### config.mk
export PLATFORM = ihp-sg13g2
export DESIGN_NAME = mux_rr_arbiter
export DESIGN_NICKNAME = d
export VERILOG_FILES = /design/src/rtl/mux_pkg.sv /design/src/rtl/rr_pick.sv /design/src/rtl/mux_rr_arbiter.sv
export SDC_FILE = /design/constraint.sdc
export NUM_CORES = 1
export LEC_CHECK = 0
export ABC_AREA = 1
export BUFFER_PORTS_ARGS = -buffer_cell sg13g2_buf_1
export CORE_MARGIN = 24
export CORE_UTILIZATION = 45
export CTS_CLUSTER_DIAMETER = 80
export DETAILED_ROUTE_END_ITERATION = 8
export GPL_TIMING_DRIVEN = 0
export PLACE_DENSITY = 0.78
export SLEW_MARGIN = 20
export SYNTH_ARGS = -nofsm -noshare
export SYNTH_HDL_FRONTEND = slang
export SYNTH_SLANG_ARGS = --single-unit
### constraint.sdc
create_clock -name clk -period 1.1 [get_ports clk]
set_clock_uncertainty 0.15 [all_clocks]
set_input_delay 0.11 -clock clk [delete_from_list [all_inputs] [get_ports clk]]
set_output_delay 0.11 -clock clk [all_outputs]
set_load 0.01 [all_outputs]
### src/rtl/mux_pkg.sv
// Shared definitions for the round-robin packet arbiter: state encoding and
// the width helper used to size select and beat-counter fields.
package mux_pkg;

  typedef enum logic {
    ST_IDLE = 1'b0,
    ST_BUSY = 1'b1
  } state_e;

  // Number of bits needed to hold values 0..n-1, never less than one.
  function automatic int clogb2(input int n);
    int r;
    r = 0;
    for (int v = n - 1; v > 0; v = v >> 1) begin
      r++;
    end
    return (r < 1) ? 1 : r;
  endfunction

endpackage

### src/rtl/rr_pick.sv
// Rotating-priority encoder: picks the first requester strictly after ptr in
// circular order and reports it as one-hot, as an index, and as "any".
module rr_pick
  import mux_pkg::*;
#(
  parameter int CHANNELS = 4,
  localparam int SELW = clogb2(CHANNELS)
) (
  input  logic [CHANNELS-1:0] req,
  input  logic [SELW-1:0]     ptr,
  output logic [CHANNELS-1:0] win,
  output logic [SELW-1:0]     idx,
  output logic                any
);

  logic [SELW-1:0] k;

  // Scan from the farthest distance down so the nearest requester is the
  // last assignment and therefore the winner.
  always_comb begin
    win = '0;
    idx = '0;
    any = 1'b0;
    k   = '0;
    for (int d = CHANNELS; d >= 1; d--) begin
      k = SELW'((int'(ptr) + d) % CHANNELS);
      if (req[k]) begin
        win    = '0;
        win[k] = 1'b1;
        idx    = k;
        any    = 1'b1;
      end
    end
  end

endmodule

### src/rtl/mux_rr_arbiter.sv
// Round-robin packet arbiter: locks one requester onto the shared output until
// its last beat (or MAX_BEATS beats) is accepted, then rotates priority.
module mux_rr_arbiter
  import mux_pkg::*;
#(
  parameter int WIDTH     = 8,
  parameter int CHANNELS  = 4,
  parameter int MAX_BEATS = 16,
  localparam int SELW = clogb2(CHANNELS)
) (
  input  logic                      clk,
  input  logic                      rst,
  input  logic [CHANNELS*WIDTH-1:0] in_bus,
  input  logic [CHANNELS-1:0]       in_valid,
  input  logic [CHANNELS-1:0]       in_last,
  output logic [CHANNELS-1:0]       in_ready,
  output logic [WIDTH-1:0]          out_data,
  output logic                      out_valid,
  output logic                      out_last,
  input  logic                      out_ready,
  output logic [CHANNELS-1:0]       grant,
  output logic [SELW-1:0]           sel,
  output logic                      forced
);

  localparam int CNTW = clogb2(MAX_BEATS + 1);

  state_e                state_q, state_d;
  logic [CHANNELS-1:0]   grant_q, grant_d;
  logic [SELW-1:0]       sel_q, sel_d;
  logic [SELW-1:0]       ptr_q, ptr_d;
  logic [CNTW-1:0]       cnt_q, cnt_d;
  logic                  forced_q, forced_d;

  logic [CHANNELS-1:0]   pick_win;
  logic [SELW-1:0]       pick_idx;
  logic                  pick_any;

  logic                  busy;
  logic                  beat_acc;
  logic                  last_acc;
  logic                  cap_hit;
  logic                  release_pkt;

  rr_pick #(
    .CHANNELS(CHANNELS)
  ) u_pick (
    .req(in_valid),
    .ptr(ptr_q),
    .win(pick_win),
    .idx(pick_idx),
    .any(pick_any)
  );

  assign busy        = (state_q == ST_BUSY);
  assign beat_acc    = busy && in_valid[sel_q] && out_ready;
  assign last_acc    = beat_acc && in_last[sel_q];
  assign cap_hit     = beat_acc && ((cnt_q + CNTW'(1)) == CNTW'(MAX_BEATS));
  assign release_pkt = last_acc || cap_hit;

  always_ff @(posedge clk) begin
    if (rst) begin
      state_q <= ST_IDLE;
    end else begin
      state_q <= state_d;
    end
  end

  always_comb begin
    state_d = state_q;
    case (state_q)
      ST_IDLE: if (pick_any)    state_d = ST_BUSY;
      ST_BUSY: if (release_pkt) state_d = ST_IDLE;
      default:                  state_d = ST_IDLE;
    endcase
  end

  // The data path is purely combinational from the registered select.
  always_comb begin
    out_data  = in_bus[int'(sel_q)*WIDTH +: WIDTH];
    out_valid = 1'b0;
    out_last  = 1'b0;
    in_ready  = '0;
    if (busy) begin
      out_valid       = in_valid[sel_q];
      out_last        = in_last[sel_q];
      in_ready[sel_q] = out_ready;
    end
  end

  always_comb begin
    grant_d  = grant_q;
    sel_d    = sel_q;
    ptr_d    = ptr_q;
    cnt_d    = cnt_q;
    forced_d = 1'b0;
    if (!busy) begin
      if (pick_any) begin
        grant_d = pick_win;
        sel_d   = pick_idx;
      end
    end else if (beat_acc) begin
      cnt_d = cnt_q + CNTW'(1);
      if (release_pkt) begin
        grant_d  = '0;
        ptr_d    = sel_q;
        cnt_d    = '0;
        // A beat carrying last ends the packet normally even at the cap.
        forced_d = cap_hit && !in_last[sel_q];
      end
    end
  end

  always_ff @(posedge clk) begin
    if (rst) begin
      grant_q  <= '0;
      sel_q    <= '0;
      ptr_q    <= SELW'(CHANNELS - 1);
      cnt_q    <= '0;
      forced_q <= 1'b0;
    end else begin
      grant_q  <= grant_d;
      sel_q    <= sel_d;
      ptr_q    <= ptr_d;
      cnt_q    <= cnt_d;
      forced_q <= forced_d;
    end
  end

  assign grant  = grant_q;
  assign sel    = sel_q;
  assign forced = forced_q;

endmodule
Word-level counts from Yosys, hierarchy flattened
Cells that the tools add are included.
{"block": "word_totals", "word_cells": 92, "regBits": 15, "inputBits": 43}
{"block": "op_classes", "magnitude_cmp": 10, "n_mux": 45, "reduce_logical": 18, "n_addsub": 5, "shift": 1, "n_eq_ne": 3, "bitwise": 4}
{"op": "4-bit 2-to-1 mux", "n": 9}
{"op": "32-bit by 6-bit variable part select with 8-bit output", "n": 1}
{"op": "1-bit 2-to-1 mux", "n": 19}
{"op": "2-bit by 3-bit less-than comparator with 1-bit output, second input constant", "n": 5}
{"op": "1-bit binary-select mux with 2-bit select", "n": 6}
{"op": "1-bit demux with 2-bit select", "n": 5}
{"op": "2-bit by 1-bit >= comparator with 1-bit output, second input constant", "n": 5}
{"op": "1-bit logical AND", "n": 10}
{"op": "2-bit 2-to-1 mux", "n": 4}
{"op": "3-bit AND reduction", "n": 2}
{"op": "5-bit by 1-bit adder with 5-bit output, second input constant", "n": 1}
{"op": "5-bit equality test, second input constant", "n": 1}
{"op": "5-bit 2-to-1 mux", "n": 1}
{"op": "2-bit by 1-bit adder with 2-bit output, second input constant", "n": 2}
{"op": "2-bit adder, second input constant", "n": 2}
{"op": "4-bit AND", "n": 1}
{"op": "2-bit by 1-bit != test with 1-bit output, second input constant", "n": 2}
{"op": "2-bit AND reduction", "n": 2}
{"op": "4-bit OR reduction", "n": 1}
{"op": "1-bit NOT", "n": 3}
{"op": "1-bit case mux with 2 select lines", "n": 1}
{"op": "2-bit nonzero test", "n": 1}
{"op": "1-bit zero test", "n": 1}
{"op": "1-bit logical OR", "n": 1}

Depth between registers and ports, before layout
{"block": "logic_depth", "ltp_word": 11, "depth_mapped": 14, "depth_no_buf": 13}

By module
A second synthesis with hierarchy kept.
{"block": "unflattened", "cells_unflattened": 213, "area_unflattened_um2": 2534.1}
{"module": "mux_rr_arbiter", "n_inst": 1, "seq_area_each_um2": 734.8, "cells_per_inst": 139, "area_each_um2": 1904.6}
{"module": "rr_pick", "n_inst": 1, "seq_area_each_um2": 0.0, "cells_per_inst": 74, "area_each_um2": 629.6}

Worst setup path before layout
OpenSTA, ideal clock, no wires.
{"block": "synth_timing", "kind": "register to register", "start": "reg sel_q[0], in the netlist sel[0]", "end": "reg cnt_q[2]", "arrival_time_ns": 0.989, "setup_slack_ns": -0.164, "period_less_slack_ns": 1.264, "setup_ns": 0.125, "stages_incl_launch_ff": 12, "required_time_ns": 0.825, "cell_sequence": "dfrbpq_1 > nor2_1 > buf_4 > nand2_1 > nand2_1 > nor2_2 > nand2_1 > nand2_2 > inv_2 > nor2_1 > inv_1 > nor3_2"}
{"block": "synth_via", "elab_chain_len": 7}
{"element": "start, declared", "line_no": "mux_rr_arbiter.sv:30", "source": "logic [SELW-1:0] sel_q, sel_d;"}
{"element": "start signal, assigned", "line_no": "mux_rr_arbiter.sv:123", "source": "sel_q <= sel_d;"}
{"element": "1-bit binary-select mux with 2-bit select", "line_no": "mux_rr_arbiter.sv:56", "source": "assign beat_acc = busy && in_valid[sel_q] && out_ready;"}
{"element": "1-bit 2-to-1 mux (not written as such)", "line_no": "mux_rr_arbiter.sv:56"}
{"element": "1-bit logical AND (2 in series)", "line_no": "mux_rr_arbiter.sv:56"}
{"element": "1-bit logical AND, on equally long branches", "line_no": "mux_rr_arbiter.sv:57, mux_rr_arbiter.sv:58"}
{"element": "1-bit logical OR", "line_no": "mux_rr_arbiter.sv:59", "source": "assign release_pkt = last_acc || cap_hit;"}
{"element": "5-bit 2-to-1 mux", "line_no": "mux_rr_arbiter.sv:104", "source": "if (release_pkt) begin"}
{"element": "end signal, assigned", "line_no": "mux_rr_arbiter.sv:125", "source": "cnt_q <= cnt_d;"}
{"element": "end, declared", "line_no": "mux_rr_arbiter.sv:32", "source": "logic [CNTW-1:0] cnt_q, cnt_d;"}
Parallel ways exist; a longest one is shown, timed or not. The select of a mux whose other input is x is not followed.
A chain may end at the register's enable or synchronous reset.

Worst setup path in the final report
{"block": "layout_timing", "start": "reg ptr_q[0]", "end": "reg sel_q[0], in the netlist sel[0]"}
{"block": "layout_via", "elab_chain_len": 8}
{"element": "start, declared", "line_no": "mux_rr_arbiter.sv:31", "source": "logic [SELW-1:0] ptr_q, ptr_d;"}
{"element": "start signal, assigned", "line_no": "mux_rr_arbiter.sv:118", "source": "ptr_q <= SELW'(CHANNELS - 1);"}
{"element": "start signal, assigned", "line_no": "mux_rr_arbiter.sv:124", "source": "ptr_q <= ptr_d;"}
{"element": "2-bit by 1-bit adder with 2-bit output", "line_no": "rr_pick.sv:26", "source": "k = SELW'((int'(ptr) + d) % CHANNELS);"}
{"element": "1-bit binary-select mux with 2-bit select", "line_no": "rr_pick.sv:27", "source": "if (req[k]) begin"}
{"element": "1-bit 2-to-1 mux (not written as such)", "line_no": "rr_pick.sv:27"}
{"element": "1-bit 2-to-1 mux (4 in series)", "line_no": "rr_pick.sv:27"}
{"element": "2-bit AND reduction (no line)"}
Parallel ways exist; a longest one is shown, timed or not. The select of a mux whose other input is x is not followed.

==> results.json <==
{
  "status": "finished with violations",
  "failed_checks": "setup timing",
  "grt_pass1_vias": 1857,
  "holdWs_ns": 0.125,
  "postPlaceCellArea_um2": 2980,
  "maxSlewViolCount": 0,
  "fill_cells": 190,
  "synth-main-ff-cell": "dfrbpq_1",
  "crit_cells": 11,
  "cts_tree": "built",
  "hold_end": "grant[1]",
  "worstSetupStartpointType": "flop",
  "ctsLongestPathBuffers": 2,
  "final_area_um2": 4060,
  "netlist_area_um2": 2360,
  "design.die.area_um2": 14500,
  "die_h_um": 120,
  "seqCellArea_um2": 740,
  "grt_pass1_wl_um": 12300,
  "rsz0062_at_grt": "yes",
  "n_antenna_cell": 0,
  "required_ns": 1.01,
  "regToRegSetupSlack_ns": -0.44,
  "root_buffer": "buf_4",
  "crit_type": "flop to flop",
  "p_switching_uw": 619,
  "grt.overflow.total": 0,
  "layout-drive-gt1-share_pct": 36.8,
  "reg2reg_depth": 11,
  "min_period_ns": 1.54,
  "final-setup-viol-count": 26,
  "hp-start": "in_valid[1]",
  "worst_path_max_delay_cell": "dfrbpq_2",
  "dp_hpwl_um": 5260,
  "htree_levels": 2,
  "path_max_fanout": 6,
  "dr.pass1.iters": 4,
  "crit_chain": "buf_8, buf_16, xor2_1, nor2_2, nor2_2, nand3_1, nand2_2, inv_4, buf_8, o21ai_1, a21oi_1",
  "drc": 0,
  "reg2reg_from": "ptr_q[0]",
  "p_leak_uw": 0.0932,
  "clkSlewWorstSetupHoldPaths_ns": 0.04,
  "hold_viol": 0,
  "maxCapViolations": 0,
  "antenna_found_initial": 0,
  "initial_utilization_pct": 48.1,
  "fin_ws_ns": -0.440,
  "vias_per_cell": 6.00,
  "hold_depth": 5,
  "slowest_delay_ns": 0.20,
  "ant_nets": 0,
  "die_w_um": 120,
  "synth.distinct_cells": 25,
  "portBuffers": 63,
  "clock_sinks": 15,
  "worst_ep_arrival_time_ns": 1.45,
  "wl_per_cell_um": 27.1,
  "taps": 0,
  "tightest_slew_ns": 0.248,
  "avgSynthCellArea_um2": 11.6,
  "internal-power_uw": 1410,
  "drt_iter0_drc": 167,
  "fin_crit_sh_pct": 140,
  "combPwrFrac_pct": 43.3,
  "power.share.sequential_pct": 39.7,
  "pre_cts_ws_ns": -0.504,
  "coreArea_um2": 4900,
  "maxSlewHeadroom_pct": 90.1,
  "multiInputGateArea_um2": 1590,
  "crit_start": "ptr_q[0]",
  "p_sw_share_pct": 30.6,
  "hold_class": "input pin to flop",
  "power_density_nw_per_um2": 499,
  "grt_start_max_net_pins": 9,
  "synthCells": 203,
  "p_clk_share_pct": 17.0,
  "place.gp.congestion": 0.525,
  "worstSkewPairLatency_ns": 0.19,
  "timing.critical_path.buf_inv": 4,
  "vdd_drop_max_mv": 6.40,
  "layout.nets": 382,
  "syn2layout_area_growth_pct": 72.1,
  "fmax_mhz": 650,
  "vias": 2041,
  "rows": 18,
  "numCtsBuffers": 5,
  "cp_top_family": "simple AND/OR/NAND/NOR gates",
  "drv_fanout": 0,
  "cp-end-kind": "flop",
  "totalWireLength_um": 9200,
  "yosys_warnings": 1,
  "r2r_end": "sel[0]",
  "yosysSeqAreaShare_pct": 31.2,
  "ys_ff_latch": 15,
  "pin_count": 64,
  "grt_usage_pct": 7.77
}
-- synthesized netlist by cell type (all sizes together) (2+ instances only) --
master / n / area, µm²
nand2: 72 / 552
buf: 4 / 68.9
a21oi: 15 / 136
o21ai: 9 / 81.6
nor2b: 2 / 18.1
nor3: 6 / 61.7
inv: 26 / 176
xor2: 2 / 29.0
and3: 2 / 25.4
dfrbpq: 15 / 735
nor4: 2 / 21.8
nand3: 10 / 90.7
nand2b: 2 / 18.1
nor2: 19 / 163
a22oi: 14 / 152
-- sequential cells by signal, summed over array words and instances (netlist names) --
| signal | flops |
|---|---|
| cnt_q | 5 |
| sel | 2 |
| ptr_q | 2 |
| busy | 1 |
| grant | 4 |
| forced | 1 |
-- logic make-up after synthesis --
logic type,Yosys count,share of synthesized area [%]
flip-flops,15,31.2
XOR/XNOR,2,1.23
AO/OA/AOI/OAI,38,15.7
AND/OR/NAND/NOR,117,41.2
other,1,0.308
buffers and inverters,30,10.4
-- timing repair --
action | CTS | global route
pin swaps | 20 | 29
resized for setup | 70 | 49
setup endpoints to repair | 26 | 29
hold buffers | 3 | 0
endpoints found under the hold margin | 2 | 0
setup buffers | 45 | 14
-- worst max path at each step --
| stage | endpoint | slack (ns) |
|---|---|---|
| after floorplan | grant[0] | -0.10 |
| after global placement | grant[1] | -0.33 |
| after detailed placement | grant[1] | -0.50 |
| after CTS | grant[2] | -0.32 |
| after global routing | grant[3] | -0.51 |
| final | sel[0] | -0.44 |
-- cell type report --
cell class | count | area share, %
repair buffers | 115 | 31.1
multi-input cells | 157 | 39.1
inverters | 26 | 4.61
clock inverters | 1 | 0.134
clock buffers | 7 | 2.15
flip-flops and latches | 15 | 18.3
tie cells | 15 | 2.68
plain buffers | 4 | 1.92
-- power groups by stage --
stage	clock network, µW	logic, µW	registers [µW]
detailed placement	0	470	810
global placement	0	455	808
floorplan	0	298	811
finish	344	877	804
global route	373	939	806
CTS	335	713	799
-- tightest hold or removal path: cells and delay by family --
family                 cells  cell delay [ns]
AND/OR/NAND/NOR            3             0.15
AO/OA/AOI/OAI              1             0.05
buffers and inverters      1             0.11
-- metal layers --
metal	track usage [%]	up-vias	routed length (µm)
Metal5	0	-	7
Metal4	0.429	2	1040
Metal3	10.6	160	3460
Metal2	21.5	946	4700
Metal1	-	933	-
-- through the flow --
| step | TNS, ns | utilization, % | power, µW | std cells |
|---|---|---|---|---|
| global route | -9.60 | 82.8 | 2120 | 340 |
| finish | -7.68 | 82.8 | 2020 | 340 |
| global placement | -3.76 | 59.8 | 1260 | 280 |
| detailed placement | -5.80 | 60.9 | 1280 | 287 |
| floorplan | -1.04 | - | 1110 | 217 |
| CTS | -4.84 | 77.7 | 1850 | 334 |
-- placed cells by master (no fill, tap or decap), types with 9 or more instances in the layout --
cell | synthesis | layout
nor2_2 | 7 | 15
o21ai_1 | 9 | 9
inv_2 | 7 | 10
nand3_1 | 10 | 10
dfrbpq_1 | 15 | 12
buf_2 | 0 | 17
nand2_1 | 64 | 38
inv_1 | 15 | 12
tiehi | 1 | 15
nand2_2 | 8 | 34
buf_8 | 2 | 13
a22oi_1 | 14 | 14
buf_1 | 1 | 81
No activity file was read; power rests on OpenSTA's default activity.
